`src/rtl/pcpu_wb_pkg.sv`:
```
// pcpu_wb_pkg: shared definitions for the execute/writeback stage.
//   - architectural flag bit positions inside the 5-bit flag vector
//   - branch condition code constants
//   - the buffered entry layout (entry_t) and its width
package pcpu_wb_pkg;

  // Flag vector layout {PAR,OVF,NEG,CARRY,ZERO} = bits 4..0
  localparam int FLAG_Z    = 0;
  localparam int FLAG_C    = 1;
  localparam int FLAG_N    = 2;
  localparam int FLAG_V    = 3;
  localparam int FLAG_P    = 4;
  localparam int NUM_FLAGS = 5;

  // Branch condition codes
  localparam logic [3:0] COND_AL  = 4'd0;   // always
  localparam logic [3:0] COND_Z   = 4'd1;
  localparam logic [3:0] COND_NZ  = 4'd2;
  localparam logic [3:0] COND_C   = 4'd3;
  localparam logic [3:0] COND_NC  = 4'd4;
  localparam logic [3:0] COND_N   = 4'd5;
  localparam logic [3:0] COND_NN  = 4'd6;
  localparam logic [3:0] COND_V   = 4'd7;
  localparam logic [3:0] COND_NV  = 4'd8;
  localparam logic [3:0] COND_P   = 4'd9;
  localparam logic [3:0] COND_NP  = 4'd10;
  localparam logic [3:0] COND_LT  = 4'd11;  // N ^ V
  localparam logic [3:0] COND_GE  = 4'd12;  // !(N ^ V)
  // 13..15 never taken

  localparam int FIFO_DEPTH = 2;

  typedef struct packed {
    logic [15:0]          result;
    logic [NUM_FLAGS-1:0] flags;
    logic                 flags_we;
    logic [2:0]           rd;
    logic                 rd_we;
    logic                 is_br;
    logic [3:0]           cond;
    logic [15:0]          target;
  } entry_t;

  localparam int ENTRY_W = $bits(entry_t);

endpackage

```
`src/rtl/exec_wb_cond_eval.sv`:
```
// cond_eval: purely combinational branch condition evaluation.
// Ports:
//   flags  in  5  architectural flags {PAR,OVF,NEG,CARRY,ZERO}
//   cond   in  4  condition code
//   taken  out 1  condition satisfied
import pcpu_wb_pkg::*;

module cond_eval (
  input  logic [NUM_FLAGS-1:0] flags,
  input  logic [3:0]           cond,
  output logic                 taken
);

  always_comb begin
    taken = 1'b0;
    case (cond)
      COND_AL: taken = 1'b1;
      COND_Z:  taken = flags[FLAG_Z];
      COND_NZ: taken = ~flags[FLAG_Z];
      COND_C:  taken = flags[FLAG_C];
      COND_NC: taken = ~flags[FLAG_C];
      COND_N:  taken = flags[FLAG_N];
      COND_NN: taken = ~flags[FLAG_N];
      COND_V:  taken = flags[FLAG_V];
      COND_NV: taken = ~flags[FLAG_V];
      COND_P:  taken = flags[FLAG_P];
      COND_NP: taken = ~flags[FLAG_P];
      COND_LT: taken = flags[FLAG_N] ^ flags[FLAG_V];
      COND_GE: taken = ~(flags[FLAG_N] ^ flags[FLAG_V]);
      default: taken = 1'b0;
    endcase
  end

endmodule

```
`src/rtl/exec_wb.sv`:
```
// exec_wb: execute -> writeback stage with a 2-entry in-order buffer.
// Entries are accepted on in_valid && in_ready and committed from the head
// whenever wb_ready is high. A commit may write the register file, update the
// architectural flags and resolve a conditional branch; a taken branch
// discards every younger entry (buffered or arriving on the same edge).
// rf_we / br_taken / flush are registered one-cycle pulses that follow the
// committing edge.
//
// Optional feature: define EXEC_WB_PERF_CNT_EN to add commit_cnt / flush_cnt.
//
// Ports:
//   clk, rst_n             clock, async active-low reset
//   in_valid/in_ready      entry handshake from execute
//   in_result, in_flags, in_flags_we, in_rd, in_rd_we,
//   in_is_br, in_cond, in_target   entry payload
//   wb_ready               writeback side may commit this cycle
//   rf_we/rf_waddr/rf_wdata         register file write
//   flags_q                architectural flags
//   br_taken/br_target     taken-branch pulse and target
//   flush                  younger entries discarded
//   commit_cnt/flush_cnt   (EXEC_WB_PERF_CNT_EN only) performance counters
import pcpu_wb_pkg::*;

module exec_wb (
  input  logic                 clk,
  input  logic                 rst_n,
  input  logic                 in_valid,
  output logic                 in_ready,
  input  logic [15:0]          in_result,
  input  logic [NUM_FLAGS-1:0] in_flags,
  input  logic                 in_flags_we,
  input  logic [2:0]           in_rd,
  input  logic                 in_rd_we,
  input  logic                 in_is_br,
  input  logic [3:0]           in_cond,
  input  logic [15:0]          in_target,
  input  logic                 wb_ready,
  output logic                 rf_we,
  output logic [2:0]           rf_waddr,
  output logic [15:0]          rf_wdata,
  output logic [NUM_FLAGS-1:0] flags_q,
  output logic                 br_taken,
  output logic [15:0]          br_target,
  output logic                 flush
`ifdef EXEC_WB_PERF_CNT_EN
  ,
  output logic [15:0]          commit_cnt,
  output logic [15:0]          flush_cnt
`endif
);

  entry_t     mem [FIFO_DEPTH];
  entry_t     in_entry;
  entry_t     head;
  logic       rd_ptr;
  logic       wr_ptr;
  logic [1:0] count;

  logic accept;
  logic commit;
  logic head_cond;
  logic take_branch;
  logic head_writes;

  always_comb begin
    in_entry          = '0;
    in_entry.result   = in_result;
    in_entry.flags    = in_flags;
    in_entry.flags_we = in_flags_we;
    in_entry.rd       = in_rd;
    in_entry.rd_we    = in_rd_we;
    in_entry.is_br    = in_is_br;
    in_entry.cond     = in_cond;
    in_entry.target   = in_target;
  end

  assign in_ready = (count < 2'd2);
  assign accept   = in_valid && in_ready;
  assign head     = mem[rd_ptr];
  assign commit   = (count != 2'd0) && wb_ready;

  // The condition sees flags_q before this entry's own flag update lands.
  cond_eval u_cond_eval (
    .flags (flags_q),
    .cond  (head.cond),
    .taken (head_cond)
  );

  assign take_branch = commit && head.is_br && head_cond;
  // Branches never write the register file, taken or not.
  assign head_writes = commit && head.rd_we && !head.is_br;

  // Buffer storage and occupancy
  always_ff @(posedge clk or negedge rst_n) begin
    if (!rst_n) begin
      count  <= 2'd0;
      rd_ptr <= 1'b0;
      wr_ptr <= 1'b0;
      mem[0] <= '0;
      mem[1] <= '0;
    end else if (take_branch) begin
      // Drops the rest of the buffer and any entry accepted on this edge.
      count  <= 2'd0;
      rd_ptr <= 1'b0;
      wr_ptr <= 1'b0;
    end else begin
      if (accept) begin
        mem[wr_ptr] <= in_entry;
        wr_ptr      <= ~wr_ptr;
      end
      if (commit) begin
        rd_ptr <= ~rd_ptr;
      end
      case ({accept, commit})
        2'b10:   count <= count + 2'd1;
        2'b01:   count <= count - 2'd1;
        default: count <= count;
      endcase
    end
  end

  // Commit side effects
  always_ff @(posedge clk or negedge rst_n) begin
    if (!rst_n) begin
      rf_we     <= 1'b0;
      rf_waddr  <= 3'd0;
      rf_wdata  <= 16'd0;
      flags_q   <= '0;
      br_taken  <= 1'b0;
      br_target <= 16'd0;
      flush     <= 1'b0;
    end else begin
      rf_we    <= head_writes;
      br_taken <= take_branch;
      flush    <= take_branch;
      if (head_writes) begin
        rf_waddr <= head.rd;
        rf_wdata <= head.result;
      end
      if (take_branch) begin
        br_target <= head.target;
      end
      if (commit && head.flags_we) begin
        flags_q <= head.flags;
      end
    end
  end

`ifdef EXEC_WB_PERF_CNT_EN
  logic [15:0] n_discard;

  // On a taken branch at most one other entry is buffered (count == 2),
  // plus the entry possibly accepted on the same edge.
  assign n_discard = {15'd0, (count == 2'd2)} + {15'd0, accept};

  always_ff @(posedge clk or negedge rst_n) begin
    if (!rst_n) begin
      commit_cnt <= 16'd0;
      flush_cnt  <= 16'd0;
    end else begin
      if (commit) begin
        commit_cnt <= commit_cnt + 16'd1;
      end
      if (take_branch) begin
        flush_cnt <= flush_cnt + n_discard;
      end
    end
  end
`endif

endmodule

```
`config.mk`:
```
export PLATFORM = asap7
export DESIGN_NAME = exec_wb
export DESIGN_NICKNAME = d
export VERILOG_FILES = /design/src/rtl/pcpu_wb_pkg.sv /design/src/rtl/exec_wb_cond_eval.sv /design/src/rtl/exec_wb.sv
export SDC_FILE = /design/constraint.sdc
export NUM_CORES = 1
export LEC_CHECK = 0
export ABC_AREA = 1
export BUFFER_PORTS_ARGS = -buffer_cell BUFx2_ASAP7_75t_R
export CAP_MARGIN = 0
export CORE_ASPECT_RATIO = 2
export CORE_MARGIN = 2.5
export CORE_UTILIZATION = 45
export CORNER = TC
export DETAILED_ROUTE_END_ITERATION = 16
export GPL_TIMING_DRIVEN = 0
export PLACE_DENSITY = 0.68
export SLEW_MARGIN = 20
export SYNTH_ARGS = -nofsm -noshare
export SYNTH_HDL_FRONTEND = slang
export SYNTH_SLANG_ARGS = --single-unit
```
`constraint.sdc`:
```
# times in ps, capacitances in fF
create_clock -name clk -period 380 [get_ports clk]
set_input_delay 57 -clock clk [delete_from_list [all_inputs] [get_ports clk]]
set_output_delay 57 -clock clk [all_outputs]
set_load 3 [all_outputs]
```
# Word level (Yosys, flattened, before mapping)
# Index checks and enable logic that the tools add are counted.
# word_totals
memories	0
word_cells	85
romBits	0
out_inout_bits	44
reg_bits	140
in_bits	51
latchBits	0
mem_bits_rw	0
# op_classes
n_div	0
add_sub_neg	2
magnitude_cmp	4
bitwise	12
n_eq_ne	14
multipliers	0
n_reduce_logical	15
n_shift	0
muxes	13
# op_table
operator	count
$mux 47	4
$bwmux 94	1
$demux 47 s1	1
$eq 4x4->1 const B	5
$eq 4x3->1 const B	4
$pmux 1 s13	1
$not 1->1	9
$eq 4x2->1 const B	2
$logic_and 1x1->1	8
$reduce_bool 2->1	3
$eq 4x1->1 const B	1
$ge 2x2->1 const B	2
$logic_not 4->1	1
$mux 1	4
$not 1->2	2
$pmux 2 s2	1
$reduce_bool 3->1	1
$add 2x1->2 const B	1
$eq 2x1->1 const B	1
$eq 2x2->1 const B	1
$lt 2x1->1 const B	1
$lt 2x2->1 const B	1
$mux 2	1
$reduce_and 2->1	1
other kinds (3)	3

# Logic depth before layout (Yosys ltp)
# Gate-level depths: netlist of run 1.
# logic_depth
word_depth	9
mapped_depth	14
mapped_depth_nobuf	11

# Cells and area by module
# A second synthesis of run 1 with hierarchy kept.
# unflattened
cells_unflattened	861
hier_area_um2	120.285
# modules_own_cells
module	seq_area_each_um2	cells_per_inst	area_per_inst_um2	n_inst
exec_wb	53.071	827	116.975	1
cond_eval	0.000	34	3.310	1

# Worst setup path after synthesis of run 1
# OpenSTA, ideal clock, no wires.
# synth_path
kind	register -> register
from	register rd_ptr
to	register mem[15] (netlist name)
path_buffers	4
arrival_time_ps	359.8
stages_incl_launch_ff	14
setup_time_ps	22.7
t_required_ps	357.3
synth_period_minus_slack_ps	382.5
path_slack_ps	-2.5
cell_sequence	DFFASRHQNx1 BUFx6f BUFx3 OAI21x1 NOR2x1 AOI21x1 NOR2x1 NOR2x1 NAND3x1 AOI21x1 BUFx3 BUFx3 NAND3x1 NAND2x1
# synth_between
elab_chain_len	9
word_cells_on_any_way	22
classes_between	12 x eq/ne; 4 x mux; 2 x bitwise; 4 x reduce/logical
# synth_rtl
item	line	source
start, declared	exec_wb.sv:55	logic rd_ptr;
start signal, assigned	exec_wb.sv:112	rd_ptr <= ~rd_ptr;
$not 1->2 (not written as such) (*)	exec_wb.sv:79	assign head = mem[rd_ptr];
$mux 47 (not written as such) (*) (3 in a row)	exec_wb.sv:79	
$eq 4x4->1 (tied with other cells)	exec_wb_cond_eval.sv:16	case (cond)
$pmux 1 s13	exec_wb_cond_eval.sv:16	
$logic_and 1x1->1 (*)	exec_wb.sv:89	assign take_branch = commit && head.is_br && head_cond;
$not 1->1 (no line) (*)	--	
$reduce_and 2->1 (no line) (*)	--	
end signal, assigned by index	exec_wb.sv:108	mem[wr_ptr] <= in_entry;
end, declared	exec_wb.sv:52	entry_t mem [FIFO_DEPTH];
# Every way passes the cells marked *; elsewhere a longest branch is shown, timed or not. The select of a mux whose other input is x is not followed.
# A chain may end at the register's enable or synchronous reset.

# Worst setup path in the final report of run 1
# layout_path
from	register rd_ptr
to	register mem[87] (netlist name)
# The elaborated chain is that of the path after synthesis.

==> results of run 1 <==
==> final timing paths <==
check / endpoint / start / depth (start not counted)
min: mem[75] / rst_n / 2
min in group clk: mem[45] / in_result[14] / 3
max in group asynchronous: mem[91] / rst_n / 3
min reg2reg: mem[80] / mem[80] / 3
max: mem[87] / rd_ptr / 14
max reg2reg: mem[87] / rd_ptr / 14
==> through the flow <==
stage	setup WS, ps	power [W]
floorplan	-2.509	0.002148
global placement	-52.21	0.002416
detailed placement	-55.53	0.002430
CTS	-14.63	0.003106
global route	-26.74	0.003286
finish	-15.22	0.003166
==> what timing repair did <==
item,in CTS,in global routing
hold buffers,1,0
gates resized for setup,49,33
endpoints found under the hold margin,35,0
pin swaps,11,8
endpoints found under the setup margin,115,114
setup buffers,17,10
cloned,1,1
==> kinds of logic after synthesis <==
| group | count (synthesis) |
|---|---|
| DFF | 140 |
| and+or+nand+nor | 325 |
| buffers and inverters | 204 |
| AOI/OAI and AO/OA | 204 |
| xor gates and xnor gates | 4 |
| other | 1 |
==> state kept, by name (all words and copies together), names as in the netlist, 2 cells and up <==
name       count
mem           94
flags_q        5
rf_wdata      16
br_target     16
count          2
rf_waddr       3
==> worst max-delay path: cells and delay by family (launching register included) <==
family | cells | cell delay, ps
flip-flops | 1 | 68
AO/OA/AOI/OAI | 3 | 70
AND/OR/NAND/NOR | 6 | 83
buffers and inverters | 5 | 142
==> power breakdown <==
group | total [W] | internal (W) | leakage (nW) | switching, W
Sequential | 0.000828 | 0.000708 | 23.4 | 0.000121
Clock | 0.000565 | 0.000363 | 10.8 | 0.000202
Combinational | 0.00177 | 0.000687 | 67.3 | 0.00109
Total | 0.00317 | 0.00176 | 101 | 0.00141
==> layout by cell type, fill, tap and decap left out, types with 3 or more instances in the layout <==
| cell | count |
|---|---|
| NAND2x1 | 119 |
| INVx3 | 4 |
| BUFx3 | 30 |
| TIEHIx1 | 140 |
| BUFx8 | 5 |
| XOR2x2 | 3 |
| AND2x2 | 7 |
| DFFASRHQNx1 | 140 |
| NAND3x1 | 92 |
| AOI21x1 | 7 |
| NOR2x1 | 87 |
| BUFx16f | 16 |
| AOI211x1 | 5 |
| INVx1 | 143 |
| NAND3x2 | 7 |
| BUFx6f | 16 |
| BUFx12f | 12 |
| BUFx2 | 122 |
| AO21x1 | 80 |
| NAND2x2 | 9 |
| OAI21x1 | 108 |
==> area by class of cell <==
cell class                      instances  area [um^2]  share of cell area, %
Buffer                                 60        7.523                  4.833
Clock buffer                           23        6.415                  4.121
Clock inverter                          8       0.6707                 0.4309
Inverter                              144        6.313                  4.056
Multi-Input combinational cell        533        59.79                  38.41
Sequential cell                       140        53.07                  34.10
Tap cell                              170        4.957                  3.185
Tie cell                              140        6.124                  3.934
Timing Repair Buffer                  126        10.79                  6.931
==> per-layer routing <==
metal  vias up  GRT usage [%]
M6           0              0
M4          48          2.769
M2        4725          14.34
M3         410          16.14
M1        3174              -
M7           -              0
M5           0          1.997
==> metrics.md, run 1 <==
| Metric | Value |
|---|---|
| Clock slew at reported path FFs | approximately 12 ps |
| Initial DRC count | 158 |
| Die area | 473.4 um^2 |
| Distinct cell type count of the synthesized netlist | 26 |
| Inserted Diodes | 0 |
| Pwr Density | roughly 20000 nW/um^2 |
| FMAX | about 2.5 GHz |
| CTS buffer count | 17 |
| Fin crit share | 104.0% |
| Number of I/O port buffers | 94 |
| Post-synthesis adder-cell area fraction | 0% |
| Clock buffer depth | 2 |
| H-tree levels | 4 |
| Skew-Pair Late Insertion Delay | just over 80 ps |
| Utilization after layout | about three fifths |
| Initial Util | approximately 46% |
| Final setup fails | between 90 and 100 |
| Synth Cell Area | 122.9 um^2 |
| Most frequent cells after synthesis | 143 x INVx1, 140 x DFFASRHQNx1, 127 x NAND2x1 |
| Largest net degree at the start of global routing | 53 |
| Min-delay worst type | in -> async |
| Tmin final | roughly 400 ps |
| Worst path max stage delay | 68 ps |
| Rows | 85 |
| Antenna Nets Post-Route | 0 |
| YS warnings | 1 |
| Critical path fanouts, max | 10 |
| WP data required | about 440 ps |
| Final Hold Viols | 0 |
| Clock Skew | approximately 9 ps |
| Critical path type | reg -> reg |
| Crit start category | flop |
| Post-synth top area share | between 40% and 50% |
| Syn Inst Count | 878 |
| GRT Total Usage | 7.299% |
| Routed len/inst | about 2.1 um |
| CTS Sinks | 140 |
| Synth area leaders | DFFASRHQNx1 43%, NAND3x1 13%, OAI21x1 10%, NAND2x1 9.0%, NOR2x1 6.3% |
| Final #Nets | 1213 |
| CTS tree | built |
| RSZ-0062 raised after global routing | true |
| Slew HR | between 60% and 70% |
| CP Data Arrival Time | approximately 450 ps |
| Root Buffer | BUFx8 |
| Post-synthesis register bit count | 140 |
| Seq/Total Area, Yosys | between 40% and 50% |
| Share of layout cells above drive strength 1 | a little over a fifth |
| Top sig layer | M5 |
| Grt ovf | 0 |
| Count leader, synth | INVx1 |
| Ys async rst share | between 90% and 100% |
| Core Region | roughly 270 um^2 |
| Vias in the first global route | 8033 |
| Die X | approximately 17 um |
| CP Cell Sequence | BUFx6f, BUFx6f, OAI21x1, BUFx3, NOR2x1, AOI21x1, NOR2x1, NOR2x1, NAND3x1, AOI21x1, BUFx6f, BUFx12f, NAND3x1, NAND2x1 |
| Max cap viols | 0 |
| Slew @ Worst Pin | 122.7 ps |
| HPWL Detailed | about 2100 um |
| Drc violations | 0 |
| Placer Congestion | 0.5602 |
| P&R area growth vs syn | 26.64% |
| DR vias/cell | about 6.2 |
| Final std cells w/o fill | 1344 |
| Final WS setup | -15.22 ps |
| Final Instance Area | approximately 160 um^2 |
| Maximum vdd ir drop | 6.571 mV |
| Dpl cells | roughly 1300 |
| Largest area contributor in the netlist | DFFASRHQNx1 |
| Fillcell total | between 1000 and 1500 |
| Wire length on M2 | 944 um |
| Placed cell area | between 100 and 150 um^2 |
| Max-slew violations | 0 |
| Simple-Gate Fraction of Synth Area | roughly 29% |
| Mean Syn Cell Area | 0.1400 um^2 |
| Routed length on M4 | between 200 and 300 um |
| Failing checks | setup timing |
| WHS | ~2.4 ps |
| Xor and xnor area share after synthesis | less than 1% |
| Detailed-routed wire length on M3 | about 1500 um |
| Routed WL | 2818 um |
| Status | finished, violations left |
| Ports | 95 |
| Top_reg_cell synth | DFFASRHQNx1 |
| Pre-Repair DR Iteration Count | 4 |
| First-pass GRT wire length | 4354 um |
| Endpoint type of the worst setup path | flop |
| LEAKAGE | between 100 and 150 nW |
| Worst reg2reg setup slack | -15 ps |
| Largest family of logic cells by synthesized area | simple AND/OR/NAND/NOR gates |
| Die height | about 28 um |
| Setup TNS | -864.5 ps |
| Vias | around 8400 |
| Slowest-stage cell, CP | DFFASRHQNx1 |
| Compound-Gate Fraction of Synth Area | approximately 18% |
(Power assumes the default switching activity.)
==> run 2, diff against run 1 <==
SYNTH_HIERARCHICAL = 1   (was unset)
SYNTH_MINIMUM_KEEP_SIZE = 0   (was unset)
==> run 2 against run 1 <==
Net effect:
- the run still ends with setup timing unresolved
- combinational power shrank 3%
- fmax shrank 6.4%
- sequential share of layout area grew 0.26 points
==> metrics.md, run 2 <==
| Metric | Value |
|---|---|
| Status | finished, violations left |
| Failing checks | setup timing |
| Vias in the first global route | 7676 (-4.4%) |
| Clock slew at reported path FFs | 13 ps (about the same) |
| Placed cell area | 141.5 um^2 (-0.15%) |
| Largest net degree at the start of global routing | 54 (+1.9%) |
| Share of power burned in registers | 26.0% (-0.2 points) |
| Pwr Density | 19990 nW/um^2 (-1.7%) |
| Max reg flops | 94 (unchanged) |
| HPWL Detailed | 2143 um (+2.0%) |
| Family with the most delay on the worst path | buffers and inverters |
| Tmin final | 422.2 ps (+26.98 ps) |
| Count leader, synth | INVx1 |
| Grt ovf | 0 (unchanged) |
| CP Capture Point | br_target[14] |
| Critical path type | reg -> reg |
| Synth area leaders | DFFASRHQNx1 44%, NAND3x1 13%, OAI21x1 11%, NAND2x1 9.3%, INVx1 5.4% |
| DR vias/cell | 6.126 (-1.5%) |
| Final #Nets | 1193 (-1.6%) |
| Die area | 465.7 um^2 (-1.6%) |
| Most frequent cells after synthesis | 149 x INVx1, 140 x DFFASRHQNx1, 128 x NAND2x1 |
| Routed len/inst | 2.160 um (+3.0%) |
| Worst path depth | 16 (+2) |
| Max cap viols | 0 (unchanged) |
| Routed WL | 2856 um (+1.3%) |
| Commonest cells after routing, fill and taps aside | 145 x INVx1, 140 x DFFASRHQNx1, 140 x TIEHIx1 |
| Critical register-to-register path endpoint | br_target[14] |
| Setup TNS | -3777 ps (-2913 ps) |
| RSZ-0062 raised after global routing | true |
| Drc violations | 0 (unchanged) |
| Commonest non-fill, non-tap cell in the layout | INVx1 |
| Share of layout cells above drive strength 1 | 25.30% (+4.1 points) |
| Slew HR | 64.04% (+2.4 points) |
| CTS tree | built |
| Clk pwr share | 18.4% (+0.6 points) |
| Post-synthesis register bit count | 140 (unchanged) |
| Worst reg2reg setup slack | -42 ps (-27 ps) |
| Final setup fails | 114 (+21%) |
| Skew-Pair Late Insertion Delay | 79 ps (-2 ps) |
| Clock buffer depth | 2 (unchanged) |
| Min-delay worst type | in -> reg |
| WP data required | 437 ps (about the same) |
| Seq/Total Area, Yosys | 44.12% (+0.94 points) |
| Antenna Nets Post-Route | 0 (unchanged) |
| Post-synth top area share | 44.12% (+0.94 points) |
| Crit start category | flop |
| Utilization after layout | 59.22% (+0.80 points) |
| Core Region | 260.9 um^2 (-2.1%) |
| Worst path max stage delay | 68 ps (about the same) |
| P_sw | 0.001333 W (-5.4%) |
| Final WS setup | -42.20 ps (-26.98 ps) |
| YS warnings | 33 (+32) |
| H-tree levels | 4 (unchanged) |
| Top reg by flops | mem |
| Comb power frac | 55.7% (-0.3 points) |
| Die X | 16.56 um (-0.76%) |
| Mean Syn Cell Area | 0.1397 um^2 (-0.20%) |
| Initial DRC count | 143 (-9.5%) |
| Worst flop-to-flop path startpoint | rd_ptr |
| Synth Cell Area | 120.3 um^2 (-2.1%) |
| Endpoint type of the worst setup path | flop |
| Critical path fanouts, max | 8 (-2) |
| First-pass GRT wire length | 4311 um (-0.99%) |
| Ports | 95 (unchanged) |
| Max-slew violations | 0 (unchanged) |
| Net Sw Frac | 43.16% (-1.3 points) |
| Largest regs | mem: 94 flops, br_target: 16 flops, rf_wdata: 16 flops |
| Largest area contributor in the netlist | DFFASRHQNx1 |
| CTS buffer count | 17 (unchanged) |
| Die height | 28.12 um (-0.89%) |
| CP Launch Point | rd_ptr |
| Fillcell total | 1425 (-1.9%) |
| Placer Congestion | 0.5658 (+1.0%) |
| Worst R2R Path Depth | 16 (+2) |
| P&R area growth vs syn | 28.44% |
| Ys async rst share | 100.0% (unchanged) |
| Initial Util | 46.11% (about the same) |
| Number of I/O port buffers | 94 (unchanged) |
| Pre-Repair DR Iteration Count | 4 (unchanged) |
| CTS Sinks | 140 (unchanged) |
| Clock Skew | 6.523 ps (-2.243 ps) |
| Final Instance Area | 154.5 um^2 (-0.75%) |
| Root Buffer | BUFx8 |
| LEAKAGE | 103.7 nW (+2.3%) |
| FMAX | 2.369 GHz (-6.4%) |
| Power Internal | 0.001756 W (-0.11%) |
| Fin crit share | 111.1% (+7.1 points) |
| Maximum vdd ir drop | 5.485 mV (-17%) |
| Syn Inst Count | 861 (-1.9%) |
| Top_reg_cell synth | DFFASRHQNx1 |
| Final Hold Viols | 0 (unchanged) |
| CP bufs+invs | 5 (unchanged) |
| Distinct cell type count of the synthesized netlist | 22 (-15%) |
| CP Data Arrival Time | 480 ps (+27 ps) |
| Slew @ Worst Pin | 115.1 ps (-7.592 ps) |
| Vias | 8098 (-3.1%) |
| Inserted Diodes | 0 (unchanged) |
| CP Cell Sequence | BUFx6f, NOR2x2, AO21x1, BUFx6f, NOR2x2, AOI21x1, NOR2x1, AOI21x1, NAND3x1, INVx1, AOI21x1, BUFx3, NAND2x2, BUFx6f, NOR2x2, AO21x1 |
| Rows | 84 (-1.2%) |
| GRT Total Usage | 7.432% (+0.13 points) |
| Slowest-stage cell, CP | DFFASRHQNx1 |
run 2: logic make-up (layout without fill, tap and decap cells):
logic type | count (synthesis) | in the layout | share of synthesized area, %
simple gates | 309 | 309 | 28.41
buf+inv | 210 | 364 | 9.588
compound gates | 200 | 200 | 17.71
flops | 140 | 140 | 44.12
other cells | 1 | 140 | 0.03636
xor+xnor | 1 | 1 | 0.1333
run 2: power groups by stage:
stage	Clock [W]	Sequential, W	Combinational, W
6_report	0.000567	0.000803	0.00172
3_3_place_gp	0	0.000810	0.00158
2_1_floorplan	0	0.000799	0.00133
4_1_cts	0.000574	0.000803	0.00165
3_5_place_dp	0	0.000811	0.00159
5_1_grt	0.000589	0.000814	0.00180
run 2: per-stage QoR:
step	setup slack, ps	power [W]	cells	hold WS, ps
finish	-42.20	0.003089	1322	5.976
global route	-53.20	0.003203	1322	3.433
CTS	-43.98	0.003026	1313	2.482
detailed placement	-67.29	0.002401	1265	60.53
global placement	-59.63	0.002388	1262	64.67
floorplan	-18.83	0.002125	1000	35.84
run 2: worst reg2reg max path, stage by stage (launching register included):
cell and delay [ps]:
DFFASRHQNx1 68, BUFx6f 28, NOR2x2 13, AO21x1 29
BUFx6f 26, NOR2x2 16, AOI21x1 14, NOR2x1 16
AOI21x1 12, NAND3x1 25, INVx1 15, AOI21x1 19
BUFx3 23, NAND2x2 24, BUFx6f 37, NOR2x2 19
AO21x1 17
run 2: worst min path at each step:
stage                       startpoint           end  slack (ps)  cells past startpoint
after CTS                     in_rd[0]       mem[22]           2                      3
after global routing      in_target[9]       mem[56]           3                      3
after floorplan                  rst_n  br_target[0]          36                      0
final                     in_result[9]       mem[87]           6                      3
after global placement         mem[64]       mem[64]          65                      3
after detailed placement         rst_n   rf_wdata[3]          61                      1
run 2: area by class of cell:
cell class                 count  area (um^2)  area share, %
clock inverter                 4       0.3062         0.1982
tap                          168        4.899          3.171
buffer                        58        6.809          4.407
multi-input combinational    510        57.71          37.35
inverter                     150        6.634          4.294
timing repair buffer         125        12.13          7.852
clock buffer                  27        6.809          4.407
sequential                   140        53.07          34.35
tie                          140        6.124          3.964
run 2: per-layer routing:
| metal | part of all wire [%] | routed length (um) | global-route usage [%] | vias to the layer above |
|---|---|---|---|---|
| M1 | - | - | - | 3099 |
| M2 | 32 | 922 | 13.67 | 4568 |
| M3 | 55 | 1571 | 16.48 | 377 |
| M4 | 9.4 | 268 | 3.294 | 54 |
| M5 | 3.3 | 93 | 2.523 | 0 |
| M6 | 0 | 0 | 0 | 0 |
| M7 | 0 | 0 | 0 | - |
run 2: what timing repair did:
action                     4_1_cts  5_1_grt
hold endpoints to repair        11        0
gates cloned                     7        6
hold buffers                     2        0
setup buffers                    9        6
setup endpoints to repair      114      114
pin swaps                        6       15
gates resized for setup         35       48
==> run 3, diff against run 2 <==
REMOVE_ABC_BUFFERS = 1   (was unset)
SKIP_LAST_GASP = 1   (was unset)
==> run 3 against run 2 <==
Net effect:
- sequential power hardly changed
- largest power group unchanged
- die area stayed put
- cell area is 4.5% higher
- clock skew is 0.90 ps higher
- flip-flop and latch count stayed put
- the flow still finishes with violations (setup timing)
- largest cell class unchanged
- global-route usage is 0.89 points lower
==> metrics.md, run 3 (synthesized netlist as in run 2, its figures left out) <==
| Metric | Value |
|---|---|
| Endpoint type of the worst setup path | flop |
| Vias | 7913 (-2.3%) |
| Utilization after layout | 61.88% (+2.7 points) |
| Inserted Diodes | 0 (unchanged) |
| Tmin final | 445.9 ps (+23.69 ps) |
| H-tree levels | 4 (unchanged) |
| Routed WL | 2424 um (-15%) |
| P&R area growth vs syn | 34.19% |
| Final #Nets | 1210 (+1.4%) |
| Placer Congestion | 0.5138 (-9.2%) |
| Final setup fails | 114 (unchanged) |
| FMAX | 2.243 GHz (-5.3%) |
| Routed len/inst | 1.816 um (-16%) |
| DR vias/cell | 5.927 (-3.2%) |
| Number of I/O port buffers | 94 (unchanged) |
| Largest regs | mem: 94 flops, br_target: 16 flops, rf_wdata: 16 flops |
| Die X | 16.56 um (unchanged) |
| Largest net degree at the start of global routing | 56 (+3.7%) |
| Placed cell area | 143.1 um^2 (+1.2%) |
| Critical path type | reg -> reg |
| Drc violations | 0 (unchanged) |
| Clock slew at reported path FFs | 13 ps (about the same) |
| CTS tree | built |
| Maximum vdd ir drop | 6.419 mV (+17%) |
| Detailed-routed wire length on M3 | 1248 um (-21%) |
| Final Instance Area | 161.4 um^2 (+4.5%) |
| Skew-Pair Late Insertion Delay | 79 ps (about the same) |
| Failing checks | setup timing |
| Fin crit share | 117.3% (+6.2 points) |
| Clock buffer depth | 2 (unchanged) |
| Critical path fanouts, max | 8 (unchanged) |
| WP data required | 435 ps (-2 ps) |
| Commonest cells after routing, fill and taps aside | 143 x INVx1, 140 x DFFASRHQNx1, 140 x TIEHIx1 |
| Core Region | 260.9 um^2 (unchanged) |
| Wire length on M2 | 857 um (-7.0%) |
| Fillcell total | 1301 (-8.7%) |
| Die height | 28.12 um (unchanged) |
| WHS | 0.5831 ps (-5.392 ps) |
| Crit start category | flop |
| Slew @ Worst Pin | 110.8 ps (-4.320 ps) |
| DP Worst Slack | -192.9 ps (-125.7 ps) |
| Vias in the first global route | 7685 (+0.12%) |
| CTS buffer count | 17 (unchanged) |
| Max reg flops | 94 (unchanged) |
| Share of layout cells above drive strength 1 | 26.91% (+1.6 points) |
| Die area | 465.7 um^2 (unchanged) |
| GRT Total Usage | 6.543% (-0.89 points) |
| Grt ovf | 0 (unchanged) |
| Initial Util | 46.11% (unchanged) |
| Ports | 95 (unchanged) |
| Clock Skew | 7.422 ps (+0.8989 ps) |
| Min-delay worst type | in -> async |
| First-pass GRT wire length | 3925 um (-9.0%) |
| Final Hold Viols | 0 (unchanged) |
| RSZ-0062 raised after global routing | true |
| CP Data Arrival Time | 501 ps (+22 ps) |
| Initial DRC count | 140 (-2.1%) |
| Slew HR | 65.39% (+1.4 points) |
| Status | finished, violations left |
| Setup TNS | -5780 ps (-2003 ps) |
| Pre-Repair DR Iteration Count | 4 (unchanged) |
| Antenna Nets Post-Route | 0 (unchanged) |
| Rows | 84 (unchanged) |
| Routed length on M4 | 204 um (-24%) |
| Root Buffer | BUFx8 |
| HPWL Detailed | 1742 um (-19%) |
| Commonest non-fill, non-tap cell in the layout | INVx1 |
| LEAKAGE | 116.9 nW (+13%) |
| Pwr Density | 19930 nW/um^2 (-0.34%) |
| CTS Sinks | 140 (unchanged) |
| Final WS setup | -65.89 ps (-23.69 ps) |
| Max-slew violations | 0 (unchanged) |
| Top reg by flops | mem |
| Max cap viols | 0 (unchanged) |
## run 3: changes by cell type in the layout (fill, tap and decap cells not counted), sizes merged
cell and delta:
CKINVDC +1, BUF +16, INV -4
## run 3: worst max-delay path: stages (launching register included)
cell         delay [ps]
DFFASRHQNx1          62
BUFx6f               23
BUFx12f              17
BUFx12f              17
NOR2x2                9
AO21x2               34
INVx2                12
NOR2x1               15
AOI21x1              16
NOR2x1               15
AOI21x1              16
NAND3x1              18
INVx1                16
AOI21x1              14
AOI21x1              19
BUFx3                26
BUFx12f              19
BUFx12f              17
BUFx12f              20
NAND3x1              12
NAND2x1              13
## run 3: final timing paths
check | start | end | slack (ps) | cells after the start
min in group clk | in_target[6] | mem[53] | 5 | 3
max reg2reg | rd_ptr | mem[40] | -66 | 20
min | rst_n | rf_wdata[12] | 0.6 | 2
min reg2reg | mem[66] | mem[66] | 66 | 3
max in group asynchronous | rst_n | flags_q[4] | 256 | 3
max | rd_ptr | mem[40] | -66 | 20
## run 3: what timing repair did
item	4_1_cts	5_1_grt
gates cloned	3	0
resized for setup	69	23
hold buffers	1	0
pin swaps	41	14
endpoints found under the setup margin	134	125
setup buffers	36	14
endpoints found under the hold margin	37	0
## run 3: final cells by class
| type | instances | area [um^2] | area share [%] |
|---|---|---|---|
| Timing Repair Buffer | 200 | 25.46 | 15.77 |
| Multi-Input combinational cell | 510 | 58.28 | 36.10 |
| Tap cell | 168 | 4.899 | 3.035 |
| Tie cell | 140 | 6.124 | 3.794 |
| Clock buffer | 26 | 6.532 | 4.047 |
| Clock inverter | 1 | 0.07290 | 0.04516 |
| Inverter | 150 | 6.984 | 4.327 |
| Sequential cell | 140 | 53.07 | 32.88 |
## run 3: metrics by stage
step                instances  power (W)
global route             1335   0.003350
CTS                      1326   0.003196
global placement         1202   0.002169
floorplan                 940   0.001969
finish                   1335   0.003216
detailed placement       1259   0.002436
## run 3: layer usage
metal / vias to the layer above / share of wire [%] / GRT usage, %
M7: - / 0 / 0
M2: 4447 / 35 / 12.98
M5: 0 / 4.7 / 2.599
M3: 279 / 51 / 13.44
M4: 59 / 8.4 / 2.904
M6: 0 / 0 / 0
M1: 3128 / - / -
## run 3: where the power goes
part	switching (W)	internal (W)	total [W]
registers	0.0000992	0.000706	0.000805
logic	0.00103	0.000837	0.00187
clock network	0.000183	0.000355	0.000538
